[config.mk]
export PLATFORM = asap7
export DESIGN_NAME = mapper_xlate_flat
export DESIGN_NICKNAME = d
export VERILOG_FILES = /design/src/rtl/mapper_pkg.sv /design/src/rtl/mapper_xlate_if.sv /design/src/rtl/mapper_xlate_strobe_sync.sv /design/src/rtl/mapper_xlate.sv /design/src/flat_wrapper.sv
export SDC_FILE = /design/constraint.sdc
export NUM_CORES = 1
export LEC_CHECK = 0
export BUFFER_PORTS_ARGS = -buffer_cell BUFx4_ASAP7_75t_R
export CAP_MARGIN = 5
export CORE_ASPECT_RATIO = 1.25
export CORE_MARGIN = 1
export CORE_UTILIZATION = 55
export CORNER = WC
export DETAILED_ROUTE_END_ITERATION = 10
export PLACE_DENSITY = 0.8
export SLEW_MARGIN = 15
export SYNTH_ARGS = -nofsm -noshare
export SYNTH_HDL_FRONTEND = slang
export SYNTH_SLANG_ARGS = --single-unit
[constraint.sdc]
# times in ps, capacitances in fF
create_clock -name clk -period 650 [get_ports clk]
set_clock_uncertainty 10 [all_clocks]
set_input_delay 130 -clock clk [delete_from_list [all_inputs] [get_ports clk]]
set_output_delay 130 -clock clk [all_outputs]
set_load 2 [all_outputs]
[src/rtl/mapper_pkg.sv]
// mapper_pkg: shared types and constants for the mapper translation unit.
//   trap_state_t  : trap FSM encoding (IDLE, HELD_LO, HELD_HI)
//   SEL_LO/SEL_HI : byte select values on lo_addr[0] for trap readback
//   NUM_BANKS     : number of page registers (one per 16 KiB CPU window)
//   bank_identity : reset value of a page register (identity map)
package mapper_pkg;

    typedef enum logic [1:0] {
        IDLE    = 2'd0,
        HELD_LO = 2'd1,
        HELD_HI = 2'd2
    } trap_state_t;

    localparam logic SEL_LO    = 1'b0;
    localparam logic SEL_HI    = 1'b1;
    localparam int   NUM_BANKS = 4;

    // Page register idx resets to physical page idx. Returned wide so the
    // caller can slice it to whatever PAGE_BITS it is built with.
    function automatic logic [31:0] bank_identity(input int idx);
        return 32'(idx);
    endfunction

endpackage

[src/rtl/mapper_xlate_if.sv]
// mapper_xlate_if: CPU-side bus between the mapper control logic and
// mapper_xlate.
//   master : drives cpu_addr, data_in, lo_addr, the four strobes and
//            translate_addr; observes the results.
//   slave  : mapper_xlate itself; drives data_out, data_oe, phys_page,
//            trap_pending and overrun_cnt.
interface mapper_xlate_if #(
    parameter int PAGE_BITS = 8
);
    logic [15:0]          cpu_addr;
    logic [7:0]           data_in;
    logic [1:0]           lo_addr;
    logic                 bank_wr_n;
    logic                 trap_addr_wr_n;
    logic                 trap_addr_rd_n;
    logic                 capture_addr;
    logic                 translate_addr;
    logic [7:0]           data_out;
    logic                 data_oe;
    logic [PAGE_BITS-1:0] phys_page;
    logic                 trap_pending;
    logic [3:0]           overrun_cnt;

    modport master (
        output cpu_addr, data_in, lo_addr,
        output bank_wr_n, trap_addr_wr_n, trap_addr_rd_n,
        output capture_addr, translate_addr,
        input  data_out, data_oe, phys_page, trap_pending, overrun_cnt
    );

    modport slave (
        input  cpu_addr, data_in, lo_addr,
        input  bank_wr_n, trap_addr_wr_n, trap_addr_rd_n,
        input  capture_addr, translate_addr,
        output data_out, data_oe, phys_page, trap_pending, overrun_cnt
    );
endinterface

[src/rtl/mapper_xlate_strobe_sync.sv]
// strobe_sync: STAGES-deep synchronizer for one asynchronous strobe with
// single-cycle edge pulses.
//   clk, reset : system clock, synchronous active-high reset
//   async_i    : raw strobe from the bus
//   sync_o     : synchronized level (STAGES clocks behind async_i)
//   rise_o     : one-cycle pulse, combinational, when sync_o goes 0->1
//   fall_o     : one-cycle pulse, combinational, when sync_o goes 1->0
// STAGES must be at least 2. RESET_VAL is the idle level of the strobe so
// that reset never manufactures an edge.
module strobe_sync #(
    parameter int   STAGES    = 2,
    parameter logic RESET_VAL = 1'b1
) (
    input  logic clk,
    input  logic reset,
    input  logic async_i,
    output logic sync_o,
    output logic rise_o,
    output logic fall_o
);
    logic [STAGES-1:0] sync_q;
    logic              prev_q;

    genvar gi;
    generate
        for (gi = 0; gi < STAGES; gi++) begin : g_stage
            if (gi == 0) begin : g_first
                always_ff @(posedge clk) begin
                    if (reset) sync_q[gi] <= RESET_VAL;
                    else       sync_q[gi] <= async_i;
                end
            end else begin : g_rest
                always_ff @(posedge clk) begin
                    if (reset) sync_q[gi] <= RESET_VAL;
                    else       sync_q[gi] <= sync_q[gi-1];
                end
            end
        end
    endgenerate

    always_ff @(posedge clk) begin
        if (reset) prev_q <= RESET_VAL;
        else       prev_q <= sync_q[STAGES-1];
    end

    assign sync_o = sync_q[STAGES-1];
    assign rise_o =  sync_q[STAGES-1] & ~prev_q;
    assign fall_o = ~sync_q[STAGES-1] &  prev_q;
endmodule

[src/rtl/mapper_xlate.sv]
// mapper_xlate: page translation and trap-address capture/readback.
//   clk, reset : system clock, synchronous active-high reset
//   bus        : mapper_xlate_if.slave
//       in  cpu_addr, data_in, lo_addr, bank_wr_n, trap_addr_wr_n,
//           trap_addr_rd_n, capture_addr, translate_addr
//       out data_out, data_oe, phys_page, trap_pending, overrun_cnt
// Build option: define MAPPER_OVERRUN_EN to count captures lost while a
// trap address is still held (overrun_cnt, saturating at 15); without it
// overrun_cnt is constant 0.
module mapper_xlate
    import mapper_pkg::*;
#(
    parameter int PAGE_BITS   = 8,
    parameter int SYNC_STAGES = 2
) (
    input  logic           clk,
    input  logic           reset,
    mapper_xlate_if.slave  bus
);
    localparam logic [1:0] ST_IDLE    = IDLE;
    localparam logic [1:0] ST_HELD_LO = HELD_LO;
    localparam logic [1:0] ST_HELD_HI = HELD_HI;
    localparam int         PIPE_W     = 16 + 8 + 2;

    // ---------------- strobe synchronizers ----------------
    logic bank_sync, bank_rise, bank_fall;
    logic viol_sync, viol_rise, viol_fall;
    logic rd_sync,   rd_rise,   rd_fall;
    logic cap_sync,  cap_rise,  cap_fall;

    strobe_sync #(.STAGES(SYNC_STAGES), .RESET_VAL(1'b1)) u_sync_bank (
        .clk(clk), .reset(reset), .async_i(bus.bank_wr_n),
        .sync_o(bank_sync), .rise_o(bank_rise), .fall_o(bank_fall)
    );
    strobe_sync #(.STAGES(SYNC_STAGES), .RESET_VAL(1'b1)) u_sync_viol (
        .clk(clk), .reset(reset), .async_i(bus.trap_addr_wr_n),
        .sync_o(viol_sync), .rise_o(viol_rise), .fall_o(viol_fall)
    );
    strobe_sync #(.STAGES(SYNC_STAGES), .RESET_VAL(1'b1)) u_sync_rd (
        .clk(clk), .reset(reset), .async_i(bus.trap_addr_rd_n),
        .sync_o(rd_sync), .rise_o(rd_rise), .fall_o(rd_fall)
    );
    strobe_sync #(.STAGES(SYNC_STAGES), .RESET_VAL(1'b0)) u_sync_cap (
        .clk(clk), .reset(reset), .async_i(bus.capture_addr),
        .sync_o(cap_sync), .rise_o(cap_rise), .fall_o(cap_fall)
    );

    // Only some edges/levels are meaningful; the rest are sunk here.
    logic unused_edges;
    assign unused_edges = &{1'b0, bank_sync, bank_rise, viol_sync, viol_rise,
                            cap_sync, cap_fall};

    // ---------------- address/data alignment pipeline ----------------
    // Same depth as the strobe synchronizers, so the address and data seen
    // with an edge pulse are the ones present when the strobe moved.
    logic [PIPE_W-1:0] pipe_in;
    logic [PIPE_W-1:0] pipe_q [SYNC_STAGES];
    logic [15:0]       cpu_addr_s;
    logic [7:0]        data_in_s;
    logic [1:0]        lo_addr_s;

    assign pipe_in = {bus.cpu_addr, bus.data_in, bus.lo_addr};

    genvar gi;
    generate
        for (gi = 0; gi < SYNC_STAGES; gi++) begin : g_pipe
            if (gi == 0) begin : g_first
                always_ff @(posedge clk) begin
                    if (reset) pipe_q[gi] <= '0;
                    else       pipe_q[gi] <= pipe_in;
                end
            end else begin : g_rest
                always_ff @(posedge clk) begin
                    if (reset) pipe_q[gi] <= '0;
                    else       pipe_q[gi] <= pipe_q[gi-1];
                end
            end
        end
    endgenerate

    assign {cpu_addr_s, data_in_s, lo_addr_s} = pipe_q[SYNC_STAGES-1];

    // ---------------- events ----------------
    logic bank_wr_evt, capture_evt, rd_start_evt, rd_end_evt;
    assign bank_wr_evt  = bank_fall;
    assign capture_evt  = viol_fall | cap_rise;
    assign rd_start_evt = rd_fall;
    assign rd_end_evt   = rd_rise;

    // ---------------- bank registers ----------------
    logic [PAGE_BITS-1:0] bank_q [NUM_BANKS];
    logic [PAGE_BITS-1:0] bank_wdata;

    // data_in zero-extended or truncated to the page width.
    always_comb begin
        bank_wdata = '0;
        for (int i = 0; i < PAGE_BITS && i < 8; i++) begin
            bank_wdata[i] = data_in_s[i];
        end
    end

    generate
        for (gi = 0; gi < NUM_BANKS; gi++) begin : g_bank
            localparam logic [31:0] RST_VAL = bank_identity(gi);
            always_ff @(posedge clk) begin
                if (reset) begin
                    bank_q[gi] <= RST_VAL[PAGE_BITS-1:0];
                end else if (bank_wr_evt && lo_addr_s == 2'(gi)) begin
                    bank_q[gi] <= bank_wdata;
                end
            end
        end
    endgenerate

    // ---------------- translation ----------------
    // Uses the raw bus: the clock is fast enough relative to the CPU that
    // cpu_addr is stable by the time it is sampled. A bank write landing in
    // the same cycle is seen one cycle later because bank_q is read here
    // before it updates.
    logic [PAGE_BITS-1:0] phys_page_q, phys_page_d;

    always_comb begin
        phys_page_d = '0;
        if (bus.translate_addr) begin
            phys_page_d = bank_q[bus.cpu_addr[15:14]];
        end else begin
            phys_page_d[1:0] = bus.cpu_addr[15:14];
        end
    end

    always_ff @(posedge clk) begin
        if (reset) phys_page_q <= '0;
        else       phys_page_q <= phys_page_d;
    end

    // ---------------- trap FSM ----------------
    logic [1:0]  state_q, state_d;
    logic [15:0] trap_addr_q, trap_addr_d;
    logic        overrun_evt;

    always_comb begin
        state_d     = state_q;
        trap_addr_d = trap_addr_q;
        overrun_evt = 1'b0;
        case (state_q)
            ST_IDLE: begin
                if (capture_evt) begin
                    state_d     = ST_HELD_LO;
                    trap_addr_d = cpu_addr_s;
                end
            end
            ST_HELD_LO: begin
                if (rd_end_evt && lo_addr_s[0] == SEL_LO) begin
                    state_d = ST_HELD_HI;
                end
                if (capture_evt) begin
                    overrun_evt = 1'b1;
                end
            end
            ST_HELD_HI: begin
                if (rd_end_evt && lo_addr_s[0] == SEL_HI) begin
                    // Readback completes this cycle, so a coincident
                    // capture is accepted as a fresh trap, not an overrun.
                    if (capture_evt) begin
                        state_d     = ST_HELD_LO;
                        trap_addr_d = cpu_addr_s;
                    end else begin
                        state_d = ST_IDLE;
                    end
                end else if (capture_evt) begin
                    overrun_evt = 1'b1;
                end
            end
            default: begin
                state_d = ST_IDLE;
            end
        endcase
    end

    always_ff @(posedge clk) begin
        if (reset) begin
            state_q     <= ST_IDLE;
            trap_addr_q <= '0;
        end else begin
            state_q     <= state_d;
            trap_addr_q <= trap_addr_d;
        end
    end

    // ---------------- readback ----------------
    // The byte is frozen at read start. In the start cycle itself data_oe
    // is already high, so the live mux is forwarded until the hold register
    // has loaded.
    logic [7:0] rd_byte_live;
    logic [7:0] rd_byte_q;
    logic       data_oe;

    assign rd_byte_live = (lo_addr_s[0] == SEL_HI) ? trap_addr_q[15:8]
                                                   : trap_addr_q[7:0];

    always_ff @(posedge clk) begin
        if (reset)             rd_byte_q <= '0;
        else if (rd_start_evt) rd_byte_q <= rd_byte_live;
    end

    assign data_oe = ~rd_sync;

    // ---------------- overrun counter ----------------
    logic [3:0] overrun_cnt;
`ifdef MAPPER_OVERRUN_EN
    logic [3:0] overrun_q;
    always_ff @(posedge clk) begin
        if (reset) begin
            overrun_q <= '0;
        end else if (state_q != ST_IDLE && state_d == ST_IDLE) begin
            overrun_q <= '0;
        end else if (overrun_evt && overrun_q != 4'd15) begin
            overrun_q <= overrun_q + 4'd1;
        end
    end
    assign overrun_cnt = overrun_q;
`else
    logic unused_overrun;
    assign unused_overrun = overrun_evt;
    assign overrun_cnt    = 4'd0;
`endif

    // ---------------- outputs ----------------
    assign bus.data_oe      = data_oe;
    assign bus.data_out     = !data_oe     ? 8'h00 :
                              rd_start_evt ? rd_byte_live : rd_byte_q;
    assign bus.phys_page    = phys_page_q;
    assign bus.trap_pending = (state_q != ST_IDLE);
    assign bus.overrun_cnt  = overrun_cnt;
endmodule

[src/flat_wrapper.sv]
// flat-port wrapper written by rule: the top's interface ports become plain ports
module mapper_xlate_flat import mapper_pkg::*;
#(
    parameter int PAGE_BITS   = 8,
    parameter int SYNC_STAGES = 2
)
  (clk, reset, bus_cpu_addr, bus_data_in, bus_lo_addr, bus_bank_wr_n, bus_trap_addr_wr_n, bus_trap_addr_rd_n, bus_capture_addr, bus_translate_addr, bus_data_out, bus_data_oe, bus_phys_page, bus_trap_pending, bus_overrun_cnt);
  mapper_xlate_if #(.PAGE_BITS(PAGE_BITS)) bus_i ();
  input  logic clk;
  input  logic reset;
  input wire logic [$bits(bus_i.cpu_addr)-1:0] bus_cpu_addr;
  input wire logic [$bits(bus_i.data_in)-1:0] bus_data_in;
  input wire logic [$bits(bus_i.lo_addr)-1:0] bus_lo_addr;
  input wire logic [$bits(bus_i.bank_wr_n)-1:0] bus_bank_wr_n;
  input wire logic [$bits(bus_i.trap_addr_wr_n)-1:0] bus_trap_addr_wr_n;
  input wire logic [$bits(bus_i.trap_addr_rd_n)-1:0] bus_trap_addr_rd_n;
  input wire logic [$bits(bus_i.capture_addr)-1:0] bus_capture_addr;
  input wire logic [$bits(bus_i.translate_addr)-1:0] bus_translate_addr;
  output wire logic [$bits(bus_i.data_out)-1:0] bus_data_out;
  output wire logic [$bits(bus_i.data_oe)-1:0] bus_data_oe;
  output wire logic [$bits(bus_i.phys_page)-1:0] bus_phys_page;
  output wire logic [$bits(bus_i.trap_pending)-1:0] bus_trap_pending;
  output wire logic [$bits(bus_i.overrun_cnt)-1:0] bus_overrun_cnt;
  assign bus_i.cpu_addr = bus_cpu_addr;
  assign bus_i.data_in = bus_data_in;
  assign bus_i.lo_addr = bus_lo_addr;
  assign bus_i.bank_wr_n = bus_bank_wr_n;
  assign bus_i.trap_addr_wr_n = bus_trap_addr_wr_n;
  assign bus_i.trap_addr_rd_n = bus_trap_addr_rd_n;
  assign bus_i.capture_addr = bus_capture_addr;
  assign bus_i.translate_addr = bus_translate_addr;
  assign bus_data_out = bus_i.data_out;
  assign bus_data_oe = bus_i.data_oe;
  assign bus_phys_page = bus_i.phys_page;
  assign bus_trap_pending = bus_i.trap_pending;
  assign bus_overrun_cnt = bus_i.overrun_cnt;
  mapper_xlate #(.PAGE_BITS(PAGE_BITS), .SYNC_STAGES(SYNC_STAGES)) u_core (.clk(clk), .reset(reset), .bus(bus_i));
endmodule
After elaboration in Yosys (flattened, before gate mapping)
Memory sizes are Yosys's and may differ from the RTL's. Index checks and enable logic that the tools add are counted.

Eq/ne operators: 8. Multiplexer cells: 33. Bitwise operators: 19. Reductions and logical operators: 13.

Operator list (number): 8-bit two-way mux (7); 26-bit two-way mux (2); 16-bit two-way mux (2); 16-bit case mux with 2 select lines (1); 1-bit two-way mux (16); 2-bit two-way mux (4); 1-bit NOT (7); 1-bit OR (7); 2-bit equality test (second input constant) (3); 1-bit logical AND (6); 2-bit by 1-bit != test with 1-bit output (second input constant) (3); 2-bit case mux with 3 select lines (1); 1-bit bitwise AND (5); 2-bit by 1-bit equality test with 1-bit output (second input constant) (2); 2-bit logical NOT (2); 2-bit nonzero test (2); 3-bit AND reduction (1); 2-bit AND reduction (1); 2-bit OR reduction (1).

Register bits after elaboration: 46. RAM bits: 84. Input port bits: 33. Output and inout bits: 22. Word-level logic and storage cells: 92. Memories: 2.

Memories: u_core.pipe_q (depth 2, width 26, rd ports 2, clocked after Yosys merged registers in 0, wr ports 2, RTL line mapper_xlate.sv:57) `logic [PIPE_W-1:0] pipe_q [SYNC_STAGES];`; u_core.bank_q (depth 4, width 8, rd ports 1, clocked after Yosys merged registers in 0, wr ports 4, RTL line mapper_xlate.sv:91) `logic [PAGE_BITS-1:0] bank_q [NUM_BANKS];`.

Depth between registers and ports, before layout
Gate-level depths: netlist of the first run.

Depth after elaboration: 7. Depth in mapped cells: 6. Depth with buffers taken out: 4.

Modules after synthesis
From an unflattened synthesis of the first run, not the netlist that was laid out.

Cells, all modules: 485. Area total of the unflattened synthesis: 71.209 µm².

Modules (own cells, without submodules): mapper_xlate (times used 1, cells an instance 445, area each 64.910 µm², sequential area each 34.409 µm²); strobe_sync (times used 4, cells an instance 10, area each 1.575 µm², sequential area each 0.875 µm²).

Least setup slack after synthesis of the first run
Ideal clock, no wire load.

Path kind: reg2out. Start point: reg u_core.u_sync_rd.sync_q[1] (netlist: u_core.u_sync_rd.sync_o). End point: out bus_data_out[5]. Arrival time: 309.9 ps. Slack: 200.1 ps. Cell stages (with the launch flop): 6. Path through: DFFHQNx1 NAND2x2 BUFx3 NAND2x1 OA211x2 BUFx2.

Word-level cells in the longest chain between the ends: 4.

RTL lines: start, declared (RTL line mapper_xlate_strobe_sync.sv:21) `logic [STAGES-1:0] sync_q;`; start signal, assigned by index (RTL line mapper_xlate_strobe_sync.sv:35) `else sync_q[gi] <= sync_q[gi-1];`; 1-bit NOT (RTL line mapper_xlate_strobe_sync.sv:48) `assign fall_o = ~sync_q[STAGES-1] & prev_q;`; 1-bit bitwise AND (RTL line mapper_xlate_strobe_sync.sv:48); 8-bit two-way mux (RTL line mapper_xlate.sv:231) `rd_start_evt ? rd_byte_live : rd_byte_q;`; 8-bit two-way mux * (RTL line mapper_xlate.sv:230) `assign bus.data_out = !data_oe ? 8'h00 :`; end, declared (RTL line flat_wrapper.sv:19) `output wire logic [$bits(bus_i.data_out)-1:0] bus_data_out;`.

Every way passes the cells marked *; elsewhere a longest branch is shown, timed or not.

Worst setup path in the final report of the first run
Start point: reg u_core.u_sync_rd.sync_q[1] (netlist: u_core.u_sync_rd.sync_o). End point: out bus_data_out[4].

Same word-level chain as after synthesis.

==> results.sh, run 1 <==
export IMPL_path_class="flip-flop to output port"
export IMPL_dr_pass1_iters=4
export IMPL_drive_above_1_share=0.329
export IMPL_cp_arrival_ps=487
export IMPL_tns_ps=0
export IMPL_hp_class="input port to flip-flop"
export IMPL_synth_async_reset_ratio=0
export IMPL_grt_max_degree=51
export IMPL_cts_inserted_buffers=17
export IMPL_report_final_slew_viol_count=0
export IMPL_synthFlopType="DFFHQNx1"
export IMPL_areaGrowthSynthToFinish_pct=14.7
export IMPL_synth_cells=483
export IMPL_wl_microns=990
export IMPL_r2r_end="u_core.trap_addr_q[8]$_SDFFE_PP0P_"
export IMPL_status="finished clean"
export IMPL_place_ws_ps=139
export IMPL_r2r_start="u_core.pipe_q[1][0]$_SDFF_PP0_"
export IMPL_pwr_density_cell_nw_per_um2=5430
export IMPL_synth_cell_type_count=29
export IMPL_slowest_stage="DFFHQNx1"
export IMPL_critical_path_max_stage_delay_ps=132
export IMPL_first_global_vias=3688
export IMPL_ctsResizeCount=0
export IMPL_worst_slew_pin_slew_ps=200
export IMPL_tritoncts="done"
export IMPL_cts_sinks=130
export IMPL_fin_crit_sh=0.965
export IMPL_ir_drop_uv=2470
export IMPL_start_util=0.568
export IMPL_worstSetupStartpointType="flip-flop"
export IMPL_ant_nets=0
export IMPL_clk_latency_ps=123
export IMPL_setup_violations=0
export IMPL_max_slew_margin=0.375
export IMPL_grt_pass1_wl_microns=1650
export IMPL_vias=3930
export IMPL_ys_ff_latch=130
export IMPL_die_width_microns=12.2
export IMPL_wl_m3_microns=479
export IMPL_htreeDepth=4
export IMPL_fp_dieH_microns=14.8
export IMPL_gp_congestion=0.556
export IMPL_crit_required_ps=510
export IMPL_path_cells="NAND2x2 > NAND2x1 > OA211x2 > BUFx4"
export IMPL_dpl_hpwl_microns=693
export IMPL_syn_area_sq_um=71.6
export IMPL_grt_overflow_total=0
export IMPL_cp_max_fo=16
export IMPL_maxCapViolations=0
export IMPL_worst_hold_slack_ps=37.2
export IMPL_final_common_cell="DFFHQNx1"
export IMPL_io_pins=55
export IMPL_r2r_worst_path_cells=4
export IMPL_drc=0
export IMPL_postCtsSetupRepairBufs=0
export IMPL_fin_ws_ps=22.6
export IMPL_syn_area_per_cell_sq_um=0.148
export IMPL_total_power_w=0.000446
export IMPL_grt_setup_unrepaired="no"
export IMPL_hold_path_cell_count=2
export IMPL_yosysWarningCount=1
export IMPL_io_buffers=50
export IMPL_ys_seq_area_frac=0.530
export IMPL_leakage_nw=1020
export IMPL_clockBufferDepth=2
export IMPL_clockRootBuffer="BUFx4"
export IMPL_fin_crit_ps=627
export IMPL_min_from="bus_cpu_addr[11]"
export IMPL_fp_row_count=46
export IMPL_coreArea_sq_um=126
export IMPL_regToRegSetupSlack_ps=157
export IMPL_die_area_sq_um=180
export IMPL_viasPerCell=6.46
export IMPL_diodes=0
export IMPL_wl_m2_microns=397
export IMPL_clock_fmax_mhz=1590
export IMPL_cts_hold_buf=0
export IMPL_hold_viol_final=0
export IMPL_hold_path_endpoint="u_core.pipe_q[0][21]$_SDFF_PP0_"
export IMPL_setup_worst_path_end_class="output port"
export IMPL_final_cell_mix="129 x DFFHQNx1, 51 x BUFx4, 38 x AND2x2, 31 x INVx1, 30 x OR3x1"
export IMPL_clk_pin_slew_ps=24
export IMPL_drtIter0Drc=131
export IMPL_nNetsFinal=536
export IMPL_wire_per_inst_microns=1.63
export IMPL_wl_m4_microns=80
export IMPL_gr_usage_all_layers=0.0705
cell families after synthesis:
family,share of synthesized area
buffers and inverters,0.0835
AOI/OAI and AO/OA,0.175
DFF,0.530
other,0.000611
and+or+nand+nor,0.211
worst max-delay path: cells and delay by family (launching register included):
family / cells / cell delay, ps
simple gates: 2 / 122
flops: 1 / 132
compound gates: 1 / 61
buf+inv: 1 / 45
through the flow:
stage | std cells | instance area (sq um) | util
floorplan | 486 | 71.7 | -
global placement | 576 | 75.2 | 0.597
detailed placement | 576 | 75.2 | 0.597
CTS | 608 | 82.1 | 0.651
global route | 608 | 82.1 | 0.651
finish | 608 | 82.1 | 0.651
worst max-delay path by stage:
stage / start / end / slack [ps] / cells past startpoint
floorplan: u_core.u_sync_rd.sync_o$_SDFF_PP1_ / bus_data_out[5] / 200 / 5
global placement: u_core.u_sync_rd.prev_q$_SDFF_PP1_ / bus_data_out[5] / 156 / 5
detailed placement: u_core.u_sync_rd.prev_q$_SDFF_PP1_ / bus_data_out[6] / 139 / 5
CTS: u_core.u_sync_rd.prev_q$_SDFF_PP1_ / bus_data_out[6] / 5 / 5
global route: u_core.u_sync_rd.sync_o$_SDFF_PP1_ / bus_data_out[6] / 3 / 4
finish: u_core.u_sync_rd.sync_o$_SDFF_PP1_ / bus_data_out[4] / 23 / 4
power by group:
| part | switching (W) | internal (W) | total [W] |
|---|---|---|---|
| Sequential | 0.00000497 | 0.000194 | 0.000200 |
| Clock | 0.0000844 | 0.000133 | 0.000217 |
| Combinational | 0.0000140 | 0.0000144 | 0.0000289 |
per-layer routing:
layer  vias up  track usage  part of all wire
M7           -            0                 0
M6           0            0                 0
M5           0       0.0298             0.033
M4          32       0.0315             0.081
M3         169        0.132              0.48
M2        2083        0.153              0.40
M1        1646            -                 -
state kept, by name, indices dropped and copies added (netlist names):
register / flops
u_core.bus.phys_page: 8
u_core.rd_byte_q: 8
u_core.u_sync_rd.sync_o: 1
u_core.u_sync_bank.sync_o: 1
u_core.u_sync_viol.sync_q: 1
u_core.u_sync_cap.sync_q: 1
u_core.u_sync_rd.prev_q: 1
u_core.trap_addr_q: 16
u_core.u_sync_rd.sync_q: 1
u_core.u_sync_viol.sync_o: 1
u_core.u_sync_viol.prev_q: 1
u_core.u_sync_bank.prev_q: 1
u_core.u_sync_bank.sync_q: 1
u_core.bank_q: 32
u_core.u_sync_cap.sync_o: 1
u_core.pipe_q: 52
u_core.u_sync_cap.prev_q: 1
u_core.state_q: 2
synthesized netlist by cell type (2+ instances only):
library cell    n  area [sq um]
OR3x1          30          2.62
AO21x1          2         0.175
OR5x1           4         0.467
AOI21x1        13          1.52
OA21x2          8         0.816
AND3x1          7         0.612
INVx1          32          1.40
OAI21x1        29          3.38
BUFx3           9         0.787
NOR2x1         29          2.54
AOI211x1       16          2.80
DFFHQNx1      130          37.9
NAND2x1        29          2.54
AND2x2         38          3.32
OA211x2        29          3.38
BUFx6f          2         0.292
AND4x1         20          2.04
OR2x2           4         0.350
BUFx2          42          3.06
cell type report:
cell class,instances,area [sq um]
clock buffers,21,4.80
clock inverters,11,2.06
fillers,595,44.0
inverters,33,1.47
multi-input cells,264,27.6
flip-flops and latches,130,37.9
well taps,92,2.68
tie cells,4,0.175
repair buffers,53,5.35
No activity file was read; power rests on OpenSTA's default activity.
==> inputs of run 2 (changes only) <==
REMOVE_ABC_BUFFERS = 1   (was unset)
==> results.sh, run 2 (synthesis results as in run 1) <==
export IMPL_status="finished clean"
export IMPL_path_cells="NAND2x2 > NAND2x1 > OA211x2 > BUFx4"
export IMPL_p_comb_frac=0.061
export IMPL_drive_above_1_share=0.329
export IMPL_worst_slew_pin_slew_ps=237
export IMPL_fp_row_count=46
export IMPL_viasPerCell=6.60
export IMPL_grt_setup_unrepaired="no"
export IMPL_setup_worst_path_end_class="output port"
export IMPL_hp_class="input port to flip-flop"
export IMPL_die_width_microns=12.2
export IMPL_diodes=0
export IMPL_tns_ps=0
export IMPL_setup_violations=0
export IMPL_fp_dieH_microns=14.8
export IMPL_path_class="flip-flop to output port"
export IMPL_clock_fmax_mhz=1590
export IMPL_pwr_share_seq=0.414
export IMPL_final_cell_mix="129 x DFFHQNx1, 51 x BUFx4, 38 x AND2x2, 31 x INVx1, 30 x OR3x1"
export IMPL_grt_overflow_total=0
export IMPL_largest_reg_flops=52
export IMPL_cts_inserted_buffers=17
export IMPL_path_delay_family="flip-flops"
export IMPL_hold_viol_final=0
export IMPL_dr_pass1_iters=4
export IMPL_pwr_density_cell_nw_per_um2=5770
export IMPL_p_sw_w=0.000103
export IMPL_worstSetupStartpointType="flip-flop"
export IMPL_fin_crit_sh=0.966
export IMPL_grt_pass1_wl_microns=1840
export IMPL_leakage_nw=1050
export IMPL_top_regs="u_core.pipe_q: 52 flops, u_core.bank_q: 32 flops, u_core.trap_addr_q: 16 flops"
export IMPL_vias=4011
export IMPL_maxCapViolations=0
export IMPL_final_common_cell="DFFHQNx1"
export IMPL_die_area_sq_um=180
export IMPL_io_pins=55
export IMPL_regMostFlops="u_core.pipe_q"
export IMPL_postLayoutCellArea_sq_um=83.6
export IMPL_cp_arrival_ps=488
export IMPL_gr_usage_all_layers=0.0805
export IMPL_internal_power_w=0.000378
export IMPL_io_buffers=50
export IMPL_dpl_hpwl_microns=731
export IMPL_max_slew_margin=0.261
export IMPL_clockBufferDepth=2
export IMPL_drtIter0Drc=137
export IMPL_drc=0
export IMPL_tritoncts="done"
export IMPL_nNetsFinal=536
export IMPL_swShare=0.214
export IMPL_start_util=0.568
export IMPL_place_area_sq_um=75.3
export IMPL_grt_max_degree=70
export IMPL_power_share_clock=0.525
export IMPL_path_buf_inv=1
export IMPL_gp_congestion=0.551
export IMPL_critical_path_max_stage_delay_ps=132
export IMPL_crit_required_ps=510
export IMPL_wire_per_inst_microns=1.82
export IMPL_wl_microns=1100
export IMPL_areaGrowthSynthToFinish_pct=16.8
export IMPL_cp_max_fo=16
export IMPL_htreeDepth=4
export IMPL_slowest_stage="DFFHQNx1"
export IMPL_fin_crit_ps=628
export IMPL_clockRootBuffer="BUFx4"
export IMPL_report_final_slew_viol_count=0
export IMPL_cts_hold_buf=0
export IMPL_total_power_w=0.000482
export IMPL_clk_pin_slew_ps=23
export IMPL_ir_drop_uv=3150
export IMPL_first_global_vias=3946
export IMPL_ant_nets=0
export IMPL_clk_latency_ps=123
export IMPL_coreArea_sq_um=126
export IMPL_cts_sinks=130
==> run 2: metrics by stage <==
step	util	instances	setup WS (ps)	hold WS, ps
2_1_floorplan	-	431	161	57.4
3_3_place_gp	0.597	576	159	57.7
3_5_place_dp	0.597	576	141	58.5
4_1_cts	0.663	608	10.4	36.3
5_1_grt	0.663	608	1.95	29.5
6_report	0.663	608	21.8	38.1
==> run 2: worst register-to-register path: stages (launching register included) <==
cell,delay (ps)
DFFHQNx1,146
INVx2,87
AO31x2,80
NAND3x2,101
AOI211x1,66
==> run 2: path summary, 6_finish.rpt <==
kind                                                             from                            endpoint  slack (ps)  cells after the start
worst max register to register         u_core.pipe_q[1][0]$_SDFF_PP0_  u_core.trap_addr_q[9]$_SDFFE_PP0P_         142                      4
worst min register to register  u_core.u_sync_rd.sync_q[0]$_SDFF_PP1_  u_core.u_sync_rd.sync_o$_SDFF_PP1_          54                      1
worst max-delay path               u_core.u_sync_rd.sync_o$_SDFF_PP1_                     bus_data_out[3]          22                      4
worst min-delay path                                   bus_data_in[7]      u_core.pipe_q[0][9]$_SDFF_PP0_          38                      2
==> run 2: area by class of cell <==
| type | instances | area [sq um] |
|---|---|---|
| Sequential cell | 130 | 37.9 |
| Fill cell | 561 | 42.5 |
| Inverter | 33 | 1.47 |
| Clock inverter | 8 | 2.14 |
| Tap cell | 92 | 2.68 |
| Timing Repair Buffer | 53 | 5.38 |
| Clock buffer | 24 | 6.20 |
| Multi-Input combinational cell | 264 | 27.6 |
| Tie cell | 4 | 0.175 |
==> run 2: repair_timing <==
| action | in CTS | in global routing |
|---|---|---|
| endpoints found under the setup margin | 0 | 8 |
| resized for setup | 0 | 1 |
| setup buffers | 0 | 0 |
==> run 2: power by group through the flow <==
stage	sequential [W]	combinational [W]	clock [W]
3_5_place_dp	0.000206	0.0000294	0
5_1_grt	0.000200	0.0000312	0.000262
6_report	0.000200	0.0000296	0.000253
3_3_place_gp	0.000205	0.0000290	0
4_1_cts	0.000200	0.0000296	0.000255
2_1_floorplan	0.000205	0.0000180	0
==> run 2: metal layers <==
layer | GRT usage | vias up | wire length (microns)
M3 | 0.166 | 193 | 579
M2 | 0.166 | 2134 | 411
M1 | - | 1646 | -
M4 | 0.0359 | 38 | 82
M6 | 0 | 0 | 0
M5 | 0.0238 | 0 | 31
M7 | 0 | - | 0
==> inputs of run 3 (changes only) <==
MAX_ROUTING_LAYER = M5   (was unset)
==> results.sh, run 3 (synthesis results as in run 1) <==
export IMPL_status="finished clean"
export IMPL_place_ws_ps=144
export IMPL_postCtsSetupRepairBufs=0
export IMPL_dpl_hpwl_microns=730
export IMPL_wl_microns=1080
export IMPL_clockBufferDepth=2
export IMPL_fp_dieH_microns=14.8
export IMPL_regMostFlops="u_core.pipe_q"
export IMPL_wire_per_inst_microns=1.78
export IMPL_die_area_sq_um=180
export IMPL_clockRootBuffer="BUFx4"
export IMPL_viasPerCell=6.59
export IMPL_start_util=0.568
export IMPL_grt_overflow_total=0
export IMPL_top_regs="u_core.pipe_q: 52 flops, u_core.bank_q: 32 flops, u_core.trap_addr_q: 16 flops"
export IMPL_setup_worst_path_end_class="output port"
export IMPL_fin_crit_sh=0.961
export IMPL_drtIter0Drc=97
export IMPL_worstSetupStartpointType="flip-flop"
export IMPL_fin_ws_ps=25.1
export IMPL_dr_pass1_iters=3
export IMPL_max_slew_margin=0.341
export IMPL_grt_pass1_wl_microns=1840
export IMPL_setup_violations=0
export IMPL_gp_congestion=0.579
export IMPL_maxCapViolations=0
export IMPL_die_width_microns=12.2
export IMPL_fin_crit_ps=625
export IMPL_ir_drop_uv=2360
export IMPL_vias=4008
export IMPL_hp_class="input port to flip-flop"
export IMPL_clk_latency_ps=122
export IMPL_fp_row_count=46
export IMPL_grt_max_degree=70
export IMPL_htreeDepth=4
export IMPL_fillCellCount=567
export IMPL_cp_arrival_ps=485
export IMPL_leakage_nw=1020
export IMPL_cts_sinks=130
export IMPL_tritoncts="done"
export IMPL_drc=0
export IMPL_coreArea_sq_um=126
export IMPL_report_final_slew_viol_count=0
export IMPL_pwr_density_cell_nw_per_um2=5450
export IMPL_cts_inserted_buffers=17
export IMPL_nNetsFinal=536
export IMPL_drive_above_1_share=0.329
export IMPL_io_pins=55
export IMPL_final_common_cell="DFFHQNx1"
export IMPL_first_global_vias=3877
export IMPL_grt_setup_unrepaired="no"
export IMPL_ant_nets=0
export IMPL_clk_pin_slew_ps=24
export IMPL_largest_reg_flops=52
export IMPL_fin_util=0.653
export IMPL_gr_usage_all_layers=0.103
export IMPL_tns_ps=0
export IMPL_path_class="flip-flop to output port"
export IMPL_cts_hold_buf=0
export IMPL_diodes=0
export IMPL_hold_viol_final=0
export IMPL_io_buffers=50
export IMPL_clock_fmax_mhz=1600
export IMPL_final_cell_mix="129 x DFFHQNx1, 51 x BUFx4, 38 x AND2x2, 31 x INVx1, 30 x OR3x1"
export IMPL_areaGrowthSynthToFinish_pct=15.1
export IMPL_worst_slew_pin_slew_ps=211
export IMPL_cp_max_fo=15
export IMPL_crit_required_ps=510
-- run 3: final cells by class --
type	count	area, sq um	share of cell area
multi-input combinational	264	27.6	0.336
timing repair buffer	53	5.38	0.0653
tap	92	2.68	0.0326
inverter	33	1.47	0.0179
tie	4	0.175	0.00212
clock buffer	21	4.88	0.0593
sequential	130	37.9	0.460
clock inverter	11	2.23	0.0271
-- run 3: final timing paths --
kind                                           startpoint                              endpoint  slack (ps)  cells past startpoint
setup / recovery           u_core.pipe_q[1][0]$_SDFF_PP0_                       bus_data_out[7]          25                      4
hold / removal                             bus_data_in[6]        u_core.pipe_q[0][8]$_SDFF_PP0_          38                      2
setup reg to reg           u_core.pipe_q[1][0]$_SDFF_PP0_    u_core.trap_addr_q[2]$_SDFFE_PP0P_         150                      4
hold reg to reg   u_core.u_sync_viol.sync_q[0]$_SDFF_PP1_  u_core.u_sync_viol.sync_o$_SDFF_PP1_          52                      1
-- run 3: metrics by stage --
stage	hold slack (ps)	cells	cell area, sq um	power (W)
after floorplan	57.4	431	67.2	0.000223
after CTS	35.1	608	82.4	0.000451
after global placement	57.7	576	75.3	0.000234
after detailed placement	58.9	576	75.3	0.000235
after global routing	31.8	608	82.4	0.000459
final	38.2	608	82.4	0.000449
-- run 3: critical path: stages (launching register included) --
cell and delay (ps):
DFFHQNx1 139, INVx2 86, AOI21x1 35, OA211x2 55
BUFx4 44
-- run 3: where the power goes --
| part | leakage (nW) | internal (W) | switching, W |
|---|---|---|---|
| Clock | 124 | 0.000135 | 0.0000845 |
| Combinational | 539 | 0.0000144 | 0.0000145 |
| Sequential | 359 | 0.000194 | 0.00000490 |
| Total | 1020 | 0.000344 | 0.000104 |
-- run 3: what timing repair did --
action	in CTS	in global routing
endpoints found under the setup margin	0	8
gates resized for setup	0	1
endpoints found under the hold margin	0	0
-- run 3: routing by layer --
layer  wire (microns)  vias up  part of all wire  global-route usage
M7                  0        -                 0                   -
M6                  0        0                 0                   -
M5                 36        0             0.033              0.0265
M4                 69       38             0.064              0.0255
M3                558      191              0.51               0.162
M2                420     2133              0.39               0.172
M1                  -     1646                 -                   -
